==> src/rtl/hcsr04_emulator.sv <==
// HC-SR04 ultrasonic ranger emulator.
// Watches a trigger pulse from the initiator and answers with an echo pulse.
// The echo width is proportional to dist_cm. Distances outside [MIN_CM, MAX_CM]
// get the no-object width TIMEOUT_CYC instead.
// Optional feature: defining HCSR04_EMU_JITTER_EN adds 0-63 cycles of LFSR jitter
// to every echo width.
module hcsr04_emulator #(
  parameter int unsigned CYC_PER_CM   = 1566,
  parameter int unsigned TRIG_MIN_CYC = 270,
  parameter int unsigned BURST_CYC    = 5400,
  parameter int unsigned TIMEOUT_CYC  = 1026000,
  parameter int unsigned HOLDOFF_CYC  = 27000,
  parameter int unsigned MIN_CM       = 2,
  parameter int unsigned MAX_CM       = 400
) (
  input  logic       clk,
  input  logic       rst,
  input  logic       trig,
  input  logic [8:0] dist_cm,
  output logic       echo,
  output logic       busy,
  output logic       trig_short,
  output logic       trig_ignored
);

  typedef enum logic [2:0] {StIdle, StTrigHi, StBurst, StEcho, StHoldoff} state_e;

  state_e      state_q, state_d;
  logic [2:0]  trig_pipe_q, trig_pipe_d;  // [0],[1]: synchronizer; [2]: edge-detect delay
  logic [20:0] cnt_q, cnt_d;
  logic [20:0] width_q, width_d;
  logic        echo_q, echo_d;
  logic        short_q, short_d;
  logic        ign_q, ign_d;

  logic        trig_rise, trig_fall;
  logic        dist_in_range;
  logic [20:0] dist_width, base_width, sample_width;

`ifdef HCSR04_EMU_JITTER_EN
  logic [15:0] lfsr_q, lfsr_d;

  // Galois LFSR, taps 16,14,13,11, free-running every cycle
  always_comb begin
    lfsr_d = {1'b0, lfsr_q[15:1]} ^ (lfsr_q[0] ? 16'hB400 : 16'h0000);
  end

  // LFSR register, reseeded on reset
  always_ff @(posedge clk or posedge rst) begin
    if (rst) begin
      lfsr_q <= 16'hACE1;
    end else begin
      lfsr_q <= lfsr_d;
    end
  end
`endif

  // Trigger synchronizer and edge detection
  always_comb begin
    trig_pipe_d = {trig_pipe_q[1:0], trig};
    trig_rise   = trig_pipe_q[1] & ~trig_pipe_q[2];
    trig_fall   = ~trig_pipe_q[1] & trig_pipe_q[2];
  end

  // Echo width for the current dist_cm; it is captured only on a valid trigger fall
  always_comb begin
    dist_width    = 21'(dist_cm) * 21'(CYC_PER_CM);
    dist_in_range = (dist_cm >= 9'(MIN_CM)) && (dist_cm <= 9'(MAX_CM));
    base_width    = dist_in_range ? dist_width : 21'(TIMEOUT_CYC);
`ifdef HCSR04_EMU_JITTER_EN
    sample_width  = base_width + {15'd0, lfsr_q[5:0]};
`else
    sample_width  = base_width;
`endif
  end

  // Measurement sequencer: next state, counters and output pulses
  always_comb begin
    state_d = state_q;
    cnt_d   = cnt_q;
    width_d = width_q;
    echo_d  = 1'b0;
    short_d = 1'b0;
    ign_d   = 1'b0;
    unique case (state_q)
      StIdle: begin
        if (trig_rise) begin
          state_d = StTrigHi;
          cnt_d   = '0;
        end
      end
      StTrigHi: begin
        // The rise-detect cycle is part of the high time, hence the -1
        if (trig_fall) begin
          if (cnt_q >= 21'(TRIG_MIN_CYC - 1)) begin
            width_d = sample_width;
            state_d = StBurst;
            cnt_d   = '0;
          end else begin
            short_d = 1'b1;
            state_d = StIdle;
          end
        end else if (cnt_q < 21'(TRIG_MIN_CYC)) begin
          cnt_d = cnt_q + 21'd1;
        end
      end
      StBurst: begin
        ign_d = trig_rise;
        // echo is registered, so it is raised one count early
        if (cnt_q == 21'(BURST_CYC - 2)) begin
          state_d = StEcho;
          cnt_d   = '0;
          echo_d  = 1'b1;
        end else begin
          cnt_d = cnt_q + 21'd1;
        end
      end
      StEcho: begin
        ign_d = trig_rise;
        if (cnt_q == width_q - 21'd1) begin
          state_d = StHoldoff;
          cnt_d   = '0;
        end else begin
          cnt_d  = cnt_q + 21'd1;
          echo_d = 1'b1;
        end
      end
      StHoldoff: begin
        ign_d = trig_rise;
        if (cnt_q == 21'(HOLDOFF_CYC - 1)) begin
          state_d = StIdle;
          cnt_d   = '0;
        end else begin
          cnt_d = cnt_q + 21'd1;
        end
      end
      default: begin
        state_d = StIdle;
        cnt_d   = '0;
      end
    endcase
  end

  // State, counter and output registers
  always_ff @(posedge clk or posedge rst) begin
    if (rst) begin
      state_q     <= StIdle;
      trig_pipe_q <= '0;
      cnt_q       <= '0;
      width_q     <= '0;
      echo_q      <= 1'b0;
      short_q     <= 1'b0;
      ign_q       <= 1'b0;
    end else begin
      state_q     <= state_d;
      trig_pipe_q <= trig_pipe_d;
      cnt_q       <= cnt_d;
      width_q     <= width_d;
      echo_q      <= echo_d;
      short_q     <= short_d;
      ign_q       <= ign_d;
    end
  end

  assign echo         = echo_q;
  assign busy         = (state_q != StIdle);
  assign trig_short   = short_q;
  assign trig_ignored = ign_q;

endmodule
==> config.mk <==
export PLATFORM = asap7
export DESIGN_NAME = hcsr04_emulator
export DESIGN_NICKNAME = d
export VERILOG_FILES = /design/src/rtl/hcsr04_emulator.sv
export SDC_FILE = /design/constraint.sdc
export NUM_CORES = 1
export LEC_CHECK = 0
export CAP_MARGIN = 5
export CORE_ASPECT_RATIO = 1.5
export CORE_UTILIZATION = 60
export CORNER = BC
export CTS_CLUSTER_SIZE = 40
export DETAILED_ROUTE_END_ITERATION = 8
export DONT_BUFFER_PORTS = 1
export GPL_TIMING_DRIVEN = 0
export PLACE_DENSITY = 0.9
export SLEW_MARGIN = 20
export SYNTH_ARGS = -nofsm -noshare
export SYNTH_HDL_FRONTEND = slang
export SYNTH_SLANG_ARGS = --single-unit
==> constraint.sdc <==
# times in ps, capacitances in fF
create_clock -name clk -period 755 [get_ports clk]
set_clock_uncertainty 15 [all_clocks]
set_input_delay 75.5 -clock clk [delete_from_list [all_inputs] [get_ports clk]]
set_output_delay 75.5 -clock clk [all_outputs]
set_load 2 [all_outputs]
======== Yosys cells after proc, flatten, opt, wreduce, memory -nomap -nowiden ========
Index checks and enable logic that the tools add are counted.
word-level totals
  output and inout bits ................... 4
  flip-flop bits (word level) ............. 51
cells by class
  muxes and demuxes ....................... 23
  equality and inequality tests ........... 14
  bitwise operators ....................... 4
  add/sub/neg operators ................... 2
  reductions and logical operators ........ 7
  $mul .................................... 1
  order comparisons ....................... 4
operators with widths
  cell                                                                count
  two-way mux 21 bit                                                  7
  case mux 21 bit (5 select lines)                                    1
  adder 21 x 1 -> 21 bit, second input constant                       1
  == test 21 x 13 -> 1 bit, second input constant                     1
  == test 21 x 15 -> 1 bit, second input constant                     1
  == test 21 bit                                                      1
  greater-or-equal comparator 21 x 9 -> 1 bit, second input constant  1
  less-than comparator 21 x 9 -> 1 bit, second input constant         1
  subtractor 21 x 1 -> 21 bit, second input constant                  1
  two-way mux 20 bit                                                  1
  multiplier 9 x 10 -> 19 bit, second input constant                  1
  two-way mux 3 bit                                                   5
  case mux 3 bit (5 select lines)                                     1
  != test 2 bit, second input constant                                5
  greater-or-equal comparator 9 x 2 -> 1 bit, second input constant   1
  <= comparator 9 bit, second input constant                          1
  == test 3 x 2 -> 1 bit, second input constant                       2
  two-way mux 1 bit                                                   6
  != test 3 bit, second input constant                                2
  AND reduction 3 bit                                                 2
  AND reduction 5 bit                                                 1
  == test 3 x 1 -> 1 bit, second input constant                       1
  == test 3 bit, second input constant                                1
  logical NOT 3 bit                                                   1
  other kinds (7)                                                     9

======== Depth between registers and ports, before layout ========
Gate-level depths: netlist of the first run.
  word-level depth ........................ 4
  mapped depth ............................ 15
  mapped depth without buffers ............ 14

======== Worst setup path before layout of the first run ========
Ideal clock, no wire load.
  path kind ............................... input port to flip-flop
  start point ............................. input dist_cm[4]
  end point ............................... register width_q[14]
  cell stages on the path ................. 13
  data required time ...................... 725.3 ps
  setup slack ............................. 245.2 ps
  path buffers ............................ 1
  arrival ................................. 480.1 ps
  cells stage by stage .................... BUFx2 INVx1 FAx1 INVx1 XNOR2x2 FAx1 FAx1 FAx1 OR2x2 OA21x2 OAI21x1 AND4x1 AO211x2
between the ends
  cells in the longest elaborated chain, start to end .. 3
  elaborated cells on any way between the ends .. 5
  classes of those cells .................. mul: 1; order compare: 2; mux: 1; reduce/logical: 1
ends and longest elaborated chain
  what                                                                                 line  text
  start, declared                                                                      19    input logic [8:0] dist_cm,
  parallel branches: the longest is 2 deep, another holds multiplier 9 x 10 -> 19 bit  n/a
  two-way mux 20 bit (*)                                                               69    base_width = dist_in_range ? dist_width : 21'(TIMEOUT_CYC);
  end signal, assigned                                                                 158   width_q <= width_d;
  end, declared                                                                        31    logic [20:0] width_q, width_d;
Every way passes the cells marked *.
A chain may end at the register's enable or synchronous reset.

======== Worst setup path in the final report of the first run ========
Ends and elaborated chain as after synthesis.

==> results of run 1 <==
[through the flow]
step | area (µm²) | hold slack (ps) | instances | utilization | worst slack, ps
detailed placement | 83.4 | 17.2 | 757 | 0.652 | 199
floorplan | 80.5 | 15.8 | 655 | - | 245
finish | 84.3 | 3.27 | 765 | 0.659 | 241
CTS | 84.3 | 2.01 | 765 | 0.659 | 245
global placement | 83.4 | 16.0 | 757 | 0.652 | 204
global route | 84.3 | 0.427 | 765 | 0.659 | 232
[metal layers]
layer	vias to the layer above	part of all wire
M3	264	0.62
M6	0	0
M7	-	0
M4	48	0.049
M5	0	0.049
M2	3107	0.28
M1	2153	-
[area by class of cell]
cell class,count,share of cell area
Tap cell,102,0.0353
Inverter,72,0.0375
Clock inverter,1,0.000865
Sequential cell,49,0.220
Multi-Input combinational cell,448,0.632
Clock buffer,7,0.00900
Buffer,37,0.0391
Tie cell,49,0.0254
[sequential cells by signal, summed over array words and instances (netlist names)]
signal / cells
state_q: 3
cnt_q: 21
echo: 1
width_q: 19
trig_ignored: 1
trig_pipe_q: 3
trig_short: 1
[cell families after synthesis]
logic type | after synthesis | synth area share
AND/OR/NAND/NOR | 229 | 0.289
flip-flops | 49 | 0.237
AO/OA/AOI/OAI | 133 | 0.211
other | 1 | 0.000558
buffers and inverters | 109 | 0.0822
adder cells (fa/ha/maj) | 17 | 0.0387
XOR/XNOR | 69 | 0.142
[worst max-delay path by stage]
stage / cells past startpoint / slack, ps / startpoint / endpoint
after detailed placement: 13 / 199 / dist_cm[4] / width_q[14]
final: 13 / 241 / dist_cm[4] / width_q[14]
after floorplan: 13 / 245 / dist_cm[4] / width_q[14]
after CTS: 13 / 245 / dist_cm[4] / width_q[14]
after global routing: 13 / 232 / dist_cm[4] / width_q[14]
after global placement: 13 / 204 / dist_cm[4] / width_q[14]
[worst register-to-register path: stages, from the launching register on]
cell	delay (ps)
DFFASRHQNx1	60
AND5x2	38
AND4x2	31
BUFx6f	17
AND4x1	26
XNOR2x2	26
OA211x2	28
AND5x2	23
OA21x2	20
BUFx6f	15
NAND2x2	21
BUFx12f	26
AND2x4	18
[power groups by stage]
stage / Clock (mW) / Sequential [mW] / Combinational [mW]
after floorplan: 0 / 0.108 / 0.226
after global placement: 0 / 0.110 / 0.241
after detailed placement: 0 / 0.110 / 0.245
after CTS: 0.0557 / 0.108 / 0.245
after global routing: 0.0582 / 0.109 / 0.255
final: 0.0550 / 0.108 / 0.246
[cell usage in the layout (no fill, tap or decap), drive strengths merged, types with 4 or more instances in the layout]
cell type	count
INV	73
DFFASRHQN	49
TIEHI	49
XNOR2	46
BUF	44
AND2	40
NAND2	34
AO21	31
AND3	31
XOR2	23
NOR2	22
OR3	22
OA21	21
OR2	18
AND4	18
AND5	17
OAI21	16
OR4	15
OA211	14
AOI22	12
FA	11
OR5	7
MAJ	6
AOI21	6
AO22	6
OA31	5
AO32	5
NAND3	4
==> impl_metrics.py, run 1 <==
metrics = {
    "critical_path": {
        "end_kind": "flop",
        "cp_slowest_cell": "FAx1",
        "crit_family": "adder cells",
        "worstReg2RegStart": "width_q[3]",
        "start_kind": "input port",
        "worstPathArrival_ps": 529,
        "reg2reg_depth": 12,
        "rrSetupSlack_ps": 379,
        "rr_endpoint": "cnt_q[5]",
        "crit_path_max_fanout": 8,
        "path_class": "input port to flop",
        "cp_cell_sequence": "BUFx2 -> INVx1 -> FAx1 -> INVx1 -> XNOR2x2 -> FAx1 -> FAx1 -> FAx1 -> OR2x2 -> OA21x2 -> OAI21x1 -> AND4x1 -> AO211x2",
        "max_stage_delay_ps": 104,
        "crit_buf_inv": 3,
        "path_common_cell": "FAx1",
        "cp.required_ps": 770,
    },
    "status": {
        "status": "complete, no violations",
    },
    "grt": {
        "first_global_vias": 5378,
        "grt_max_degree": 50,
        "grt-busiest-layer": "M3",
        "gr-usage-m3": 0.263,
        "grt_pass1_wl_mm": 2.44,
        "overflow": 0,
        "grt_use_total": 0.104,
        "grt_util_m2": 0.172,
        "use_m4": 0.0123,
    },
    "power": {
        "p_clk_frac": 0.135,
        "power.internal_uw": 236,
        "irDropWorstVdd_mv": 1.42,
        "seqPwrFrac": 0.264,
        "power_leakage_nw": 51.0,
        "power_switching_uw": 172,
        "power_frac_comb": 0.601,
        "power.density_nw_per_um2": 4850,
        "swShare": 0.422,
        "finalPower_uw": 409,
    },
    "min_path": {
        "hp-class": "input port to flop",
        "min_path_cells": 0,
        "hp-start": "trig",
        "worst_hold_path.endpoint": "trig_pipe_q[0]",
    },
    "logic_synthesis": {
        "synth-main-ff-cell": "DFFASRHQNx1",
        "ys_types": 47,
        "synth.area.top_cells": "DFFASRHQNx1 24%, XNOR2x2 9.0%, XOR2x2 4.7%, INVx1 4.0%, NAND2x1 3.7%",
        "ys_ff_latch": 49,
        "yosys_warnings": 1,
        "yosysSeqAreaShare": 0.237,
        "synth.avg_cell_area_um2": 0.129,
        "synthCells": 607,
        "yosysTopAreaCellShare": 0.237,
        "synthTopCellsByCount": "72 x INVx1, 49 x DFFASRHQNx1, 44 x XNOR2x2, 33 x NAND2x1, 31 x AO21x1",
        "syn_area_um2": 78.4,
        "synth_top_area_cell": "DFFASRHQNx1",
        "ys_async_sr_fraction": 1.00,
        "yosysMostFrequentCell": "INVx1",
    },
    "sta": {
        "drv_slew": 0,
        "rsz0062_at_grt": "no",
        "finalSetupTns_ps": 0,
        "fin_crit_sh": 0.680,
        "max-slew-margin-rel": 0.504,
        "setup_viol": 0,
        "worstMarginPinSlew_ps": 159,
        "clock.fmax_mhz": 1950,
        "finalHoldViolations": 0,
        "min_period_ps": 514,
    },
    "detailed_routing": {
        "wl_m3_um": 938,
        "routedLengthm2_um": 414,
        "drtIter0Drc": 155,
        "ant_nets": 0,
        "vias": 5572,
        "wl_per_cell_um": 1.96,
        "drc_errors": 0,
        "firstDrtPassIters": 4,
        "drt-total-wl_mm": 1.50,
        "dr_wl_m4_um": 74,
        "vias_per_cell": 7.28,
    },
    "placed_design": {
        "gp_congestion": 0.588,
        "io_buffers": 0,
        "hpwl_mm": 1.27,
    },
    "floorplan": {
        "core_um2": 128,
        "fp.dieArea_um2": 181,
        "io_pins": 16,
        "die_x_um": 11.3,
        "start_util": 0.613,
        "rows": 51,
        "die_h_um": 16.0,
    },
    "cells_and_area": {
        "multiInputGateArea_um2": 53.3,
        "area_growth_syn_to_layout_pct": 7.55,
        "n_antenna_cell": 0,
        "final_layout_size_suffix_gt1_frac": 0.348,
        "fillers": 611,
        "fin_nets": 685,
        "regArea_um2": 18.6,
    },
    "run": {
        "drv_cap": 0,
    },
    "cts": {
        "cts_sinks": 49,
        "clk_path_buf_depth": 2,
        "cts_buffers": 5,
        "path_clk_slew_ps": 19,
        "cts_resized": 0,
        "clk_latency_ps": 44,
        "postCtsSetupBuffers": 0,
        "cts-root-buf": "BUFx4",
        "postCtsHoldBufs": 0,
        "htreeDepth": 2,
        "cts_tree": "built",
    },
}
Power figures use the tool's default switching activity.
==> inputs of run 2 (changes only) <==
--- a/config.mk
+++ b/config.mk
@@ -5,15 +5,16 @@
 export SDC_FILE = /design/constraint.sdc
 export NUM_CORES = 1
 export LEC_CHECK = 0
+export ABC_AREA = 1
 export CAP_MARGIN = 5
 export CORE_ASPECT_RATIO = 1.5
-export CORE_UTILIZATION = 60
+export CORE_UTILIZATION = 58
 export CORNER = BC
 export CTS_CLUSTER_SIZE = 40
 export DETAILED_ROUTE_END_ITERATION = 8
 export DONT_BUFFER_PORTS = 1
 export GPL_TIMING_DRIVEN = 0
-export PLACE_DENSITY = 0.9
+export PLACE_DENSITY = 0.91
 export SLEW_MARGIN = 20
 export SYNTH_ARGS = -nofsm -noshare
 export SYNTH_HDL_FRONTEND = slang
==> constraint.sdc (replaced) <==
# times in ps, capacitances in fF
create_clock -name clk -period 460 [get_ports clk]
set_clock_uncertainty 15 [all_clocks]
set_input_delay 46 -clock clk [delete_from_list [all_inputs] [get_ports clk]]
set_output_delay 46 -clock clk [all_outputs]
set_load 2 [all_outputs]
==> run 2 against run 1 <==
Power is 68% higher. Die area is 0.49% lower. Clock power grew 100%. Setup slack lost 200 ps. Count of clock-buffer cells in the layout unchanged. Register-to-register slack got worse by 300 ps. Final cell count is 0.13% lower. Sequential share of layout area increased by 0.66 points. Routed wire length shrank 14%. Combinational power rose by 65%. Critical path depth rose by 2. Largest power group unchanged. Highest routed layer unchanged.
==> impl_metrics.py, run 2 <==
metrics = {
    "min_path": {
        "hp-class": "input port to async pin",
    },
    "critical_path": {
        "cp_cell_sequence": "BUFx2 -> INVx1 -> FAx1 -> XOR2x2 -> XOR2x2 -> FAx1 -> INVx1 -> FAx1 -> NOR2x1 -> NAND2x1 -> OAI21x1 -> AOI21x1 -> OAI21x1 -> AND2x2 -> OAI21x1",
        "cp.required_ps": 476,
        "rr_endpoint": "cnt_q[11]",
        "worstReg2RegStart": "width_q[1]",
        "cp_slowest_cell": "FAx1",
        "crit_path_max_fanout": 8,
        "end_kind": "flop",
        "start_kind": "input port",
        "reg2reg_depth": 16,
        "worstPathArrival_ps": 438,
        "max_stage_delay_ps": 74,
        "rrSetupSlack_ps": 83,
        "path_class": "input port to flop",
    },
    "sta": {
        "setup_viol": 0,
        "layout_setup_ws_ps": 37.4,
        "clock.fmax_mhz": 2370,
        "finalHoldViolations": 0,
        "worstMarginPinSlew_ps": 155,
        "drv_slew": 0,
        "holdWs_ps": 5.02,
        "fin_crit_sh": 0.919,
        "rsz0062_at_grt": "no",
        "min_period_ps": 423,
        "max-slew-margin-rel": 0.514,
    },
    "power": {
        "seqPwrFrac": 0.249,
        "power.internal_uw": 362,
        "power.density_nw_per_um2": 8370,
        "swShare": 0.472,
        "power_switching_uw": 324,
        "power_leakage_nw": 47.7,
        "p_clk_frac": 0.160,
        "power_frac_comb": 0.591,
        "irDropWorstVdd_mv": 3.07,
    },
    "cts": {
        "cts_sinks": 49,
        "cts-root-buf": "BUFx4",
        "cts_tree": "built",
        "clk_path_buf_depth": 2,
        "clk_latency_ps": 45,
        "path_clk_slew_ps": 21,
        "cts_buffers": 5,
        "htreeDepth": 2,
        "cts_resized": 0,
    },
    "logic_synthesis": {
        "synth.area.top_cells": "DFFASRHQNx1 25%, XOR2x2 12%, NAND2x1 7.3%, NOR2x1 7.2%, INVx1 6.2%",
        "synth.avg_cell_area_um2": 0.125,
        "ys_async_sr_fraction": 1.00,
        "yosysSeqAreaShare": 0.247,
        "syn_area_um2": 75.3,
        "synth-main-ff-cell": "DFFASRHQNx1",
        "ys_types": 40,
        "synthCells": 601,
        "synth_top_area_cell": "DFFASRHQNx1",
        "synthTopCellsByCount": "107 x INVx1, 63 x NAND2x1, 62 x NOR2x1, 55 x XOR2x2, 49 x DFFASRHQNx1",
        "ys_ff_latch": 49,
        "yosys_warnings": 1,
        "yosysMostFrequentCell": "INVx1",
        "yosysTopAreaCellShare": 0.247,
    },
    "detailed_routing": {
        "firstDrtPassIters": 4,
        "vias_per_cell": 6.47,
        "drt-total-wl_mm": 1.30,
        "ant_nets": 0,
        "drc_errors": 0,
        "drtIter0Drc": 106,
        "vias": 4941,
        "wl_per_cell_um": 1.70,
        "routedLengthm2_um": 375,
        "dr_wl_m4_um": 64,
        "wl_m3_um": 800,
    },
    "cells_and_area": {
        "fin_nets": 684,
        "top_register": "cnt_q",
        "largest_reg_flops": 21,
        "final_layout_size_suffix_gt1_frac": 0.239,
        "largest_registers": "cnt_q x21, width_q x19",
        "fillers": 609,
        "area_growth_syn_to_layout_pct": 8.65,
        "post-route-cell-area_um2": 81.8,
        "final_cell_mix": "106 x INVx1, 63 x NAND2x1, 62 x NOR2x1, 55 x XOR2x2",
        "n_antenna_cell": 0,
        "final_common_cell": "INVx1",
    },
    "grt": {
        "first_global_vias": 4944,
        "overflow": 0,
        "grt_pass1_wl_mm": 2.17,
        "grt_max_degree": 50,
        "grt_use_total": 0.0939,
    },
    "floorplan": {
        "die_x_um": 11.3,
        "die_h_um": 16.0,
        "core_um2": 127,
        "start_util": 0.592,
        "io_pins": 16,
        "fp.dieArea_um2": 180,
        "rows": 51,
    },
    "placed_design": {
        "gp_congestion": 0.636,
        "hpwl_mm": 1.11,
        "place_area_um2": 80.4,
        "io_buffers": 0,
        "dp_slack_ps": -7.30,
    },
    "status": {
        "status": "complete, no violations",
    },
    "run": {
        "drv_cap": 0,
    },
}
-- run 2: logic make-up (layout without fill, tap and decap cells) --
kind of cell,after synthesis,in the layout,share of synthesized area
compound gates,110,110,0.167
flops,49,49,0.247
buf+inv,119,132,0.0771
other cells,1,49,0.000581
fa+ha+maj,12,12,0.0316
simple gates,242,242,0.332
xor+xnor,68,68,0.145
-- run 2: how the worst max path moves through the flow --
| stage | startpoint | to | slack [ps] | cells after the start |
|---|---|---|---|---|
| 3_3_place_gp | dist_cm[5] | width_q[14] | 0.3 | 15 |
| 6_report | dist_cm[5] | width_q[14] | 37 | 15 |
| 4_1_cts | dist_cm[5] | width_q[14] | 39 | 15 |
| 2_1_floorplan | dist_cm[5] | width_q[14] | 22 | 15 |
| 5_1_grt | dist_cm[5] | width_q[14] | 24 | 15 |
| 3_5_place_dp | dist_cm[5] | width_q[14] | -7 | 15 |
-- run 2: final cells by class --
cell class,count,area [µm²],area share
clock buffers,7,0.977,0.0119
inverters,108,4.75,0.0581
plain buffers,11,1.06,0.0130
well taps,102,2.97,0.0364
multi-input cells,432,50.9,0.622
flip-flops and latches,49,18.6,0.227
clock inverters,1,0.0875,0.00107
repair buffers,5,0.365,0.00445
tie cells,49,2.14,0.0262
-- run 2: worst max-delay path: cells and delay by family --
family / cells / cell delay [ps]
buffers and inverters: 3 / 61
adder cells (fa/ha/maj): 3 / 161
AO/OA/AOI/OAI: 4 / 52
AND/OR/NAND/NOR: 3 / 47
XOR/XNOR: 2 / 69
-- run 2: power by group through the flow --
stage	Combinational (mW)	Sequential, mW	Clock, mW
floorplan	0.374	0.171	0
global placement	0.395	0.174	0
detailed placement	0.402	0.174	0
CTS	0.405	0.171	0.111
global route	0.421	0.172	0.115
finish	0.405	0.171	0.110
-- run 2: through the flow --
step	power (mW)	setup TNS, ps	utilization	std cells
6_report	0.685	0	0.644	764
5_1_grt	0.709	0	0.644	764
4_1_cts	0.687	0	0.644	764
3_5_place_dp	0.577	-7.30	0.632	751
3_3_place_gp	0.569	0	0.632	751
2_1_floorplan	0.545	0	-	649
-- run 2: repair_timing --
action / CTS / global route
hold endpoints to repair: 2 / 0
hold buffers: 5 / 0
endpoints found under the setup margin: 0 / 0
setup buffers: 0 / 0
-- run 2: metal layers --
| layer | up-vias | global-route usage | share of wire |
|---|---|---|---|
| M7 | - | 0 | 0 |
| M6 | 0 | 0 | 0 |
| M5 | 0 | 0.0351 | 0.045 |
| M4 | 41 | 0.0128 | 0.049 |
| M3 | 197 | 0.243 | 0.62 |
| M2 | 2747 | 0.155 | 0.29 |
| M1 | 1956 | - | - |
==> inputs of run 3 (changes only) <==
--- a/config.mk
+++ b/config.mk
@@ -7,7 +7,6 @@
 export LEC_CHECK = 0
 export ABC_AREA = 1
 export CAP_MARGIN = 5
-export CORE_ASPECT_RATIO = 1.5
 export CORE_UTILIZATION = 58
 export CORNER = BC
 export CTS_CLUSTER_SIZE = 40
==> run 3 against run 2 <==
Count of clock-buffer cells in the layout did not move. Final cell count decreased by 2.7%. Non-clock buffer count did not move. Final area shrank 1.1%. Global-route usage is 0.59 points lower. Sequential power about the same. Sequential cell count unchanged. Combinational power hardly changed. Power fell by 3.7%. Highest routed layer unchanged.
==> impl_metrics.py, run 3 (synthesized netlist as in run 2, its figures left out) <==
metrics = {
    "cells_and_area": {
        "n_antenna_cell": 0,
        "final_cell_mix": "106 x INVx1, 63 x NAND2x1, 62 x NOR2x1, 55 x XOR2x2",
        "largest_registers": "cnt_q x21, width_q x19",
        "area_growth_syn_to_layout_pct": 7.47,
        "fin_util": 0.645,
        "multiInputGateArea_um2": 50.9,
        "final_layout_size_suffix_gt1_frac": 0.238,
        "final_cells": 743,
        "largest_reg_flops": 21,
        "final_common_cell": "INVx1",
        "top_register": "cnt_q",
        "fin_nets": 684,
        "fillers": 613,
        "regArea_um2": 18.6,
    },
    "detailed_routing": {
        "wl_m3_um": 696,
        "vias_per_cell": 6.51,
        "wl_per_cell_um": 1.62,
        "drtIter0Drc": 67,
        "vias": 4840,
        "firstDrtPassIters": 4,
        "drt-total-wl_mm": 1.20,
        "dr_wl_m4_um": 66,
        "ant_nets": 0,
        "routedLengthm2_um": 422,
        "drc_errors": 0,
    },
    "cts": {
        "htreeDepth": 2,
        "cts_buffers": 5,
        "clk_latency_ps": 44,
        "clk_path_buf_depth": 2,
        "cts-root-buf": "BUFx4",
        "cts_tree": "built",
        "cts_sinks": 49,
        "path_clk_slew_ps": 19,
    },
    "grt": {
        "grt_pass1_wl_mm": 2.11,
        "grt_use_total": 0.0881,
        "grt_max_degree": 50,
        "overflow": 0,
        "first_global_vias": 4741,
    },
    "critical_path": {
        "critical_path.startpoint": "dist_cm[5]",
        "worstReg2RegStart": "width_q[1]",
        "rr_endpoint": "cnt_q[15]",
        "reg2reg_depth": 15,
        "start_kind": "input port",
        "path_class": "input port to flop",
        "rrSetupSlack_ps": 86,
        "cp.required_ps": 475,
        "end_kind": "flop",
        "setup.worst_path.end": "width_q[14]",
        "worstPathArrival_ps": 437,
        "crit_path_max_fanout": 8,
    },
    "sta": {
        "drv_slew": 0,
        "max-slew-margin-rel": 0.514,
        "fin_crit_sh": 0.919,
        "rsz0062_at_grt": "no",
        "worstMarginPinSlew_ps": 155,
        "clock.fmax_mhz": 2370,
        "holdWs_ps": 8.71,
        "min_period_ps": 423,
        "setup_viol": 0,
        "finalHoldViolations": 0,
    },
    "floorplan": {
        "io_pins": 16,
        "core_um2": 126,
        "start_util": 0.600,
        "die_x_um": 13.4,
        "fp.dieArea_um2": 179,
        "rows": 41,
        "die_h_um": 13.4,
    },
    "power": {
        "finalPower_uw": 660,
        "power_leakage_nw": 47.3,
        "irDropWorstVdd_mv": 3.38,
        "power.density_nw_per_um2": 8150,
    },
    "placed_design": {
        "hpwl_mm": 1.03,
        "io_buffers": 0,
        "dpl.cell_count": 731,
        "gp_congestion": 0.537,
    },
    "min_path": {
        "hp-class": "input port to flop",
    },
    "status": {
        "status": "complete, no violations",
    },
    "run": {
        "drv_cap": 0,
    },
}
run 3: worst min path at each step:
stage / startpoint / to / slack, ps / depth (start not counted)
final: trig / trig_pipe_q[0] / 9 / 3
after global routing: trig / trig_pipe_q[0] / 7 / 3
after CTS: trig / trig_pipe_q[0] / 8 / 3
after detailed placement: trig_pipe_q[0] / trig_pipe_q[1] / 16 / 1
after global placement: trig_pipe_q[0] / trig_pipe_q[1] / 17 / 1
after floorplan: trig_pipe_q[0] / trig_pipe_q[1] / 16 / 1
run 3: worst max-delay path, cell delays in order:
cell and delay (ps):
BUFx2 19, INVx1 23, FAx1 73, XOR2x2 42, XOR2x2 28, FAx1 58, INVx1 18, FAx1 31
NOR2x1 17, NAND2x1 11, OAI21x1 13, AOI21x1 18, OAI21x1 12, AND2x2 18, OAI21x1 8
run 3: power breakdown:
part           switching [mW]  internal [mW]
logic                   0.238          0.164
clock network          0.0482         0.0388
registers              0.0298          0.141
run 3: per-stage QoR:
step	worst slack, ps	TNS [ps]	cell area (µm²)
4_1_cts	36.6	0	80.9
2_1_floorplan	22.1	0	77.4
5_1_grt	18.4	0	80.9
3_3_place_gp	-2.97	-2.97	79.8
6_report	37.5	0	80.9
3_5_place_dp	-8.25	-8.25	79.8
run 3: layout make-up:
cell class,count,area share
well taps,82,0.0295
inverters,108,0.0587
flip-flops and latches,49,0.230
plain buffers,11,0.0132
repair buffers,5,0.00450
multi-input cells,432,0.629
tie cells,49,0.0265
clock buffers,7,0.00937
run 3: per-layer routing:
layer | part of all wire | up-vias | GRT usage
M5 | 0.013 | 0 | 0.0147
M2 | 0.35 | 2724 | 0.182
M4 | 0.055 | 13 | 0.0178
M1 | - | 1954 | -
M6 | 0 | 0 | 0
M3 | 0.58 | 149 | 0.208
M7 | 0 | - | 0
run 3: timing repair:
action                    4_1_cts  5_1_grt
setup buffers                   0        0
gates resized for setup         0        0
hold endpoints to repair        2        0
hold buffers                    5        0
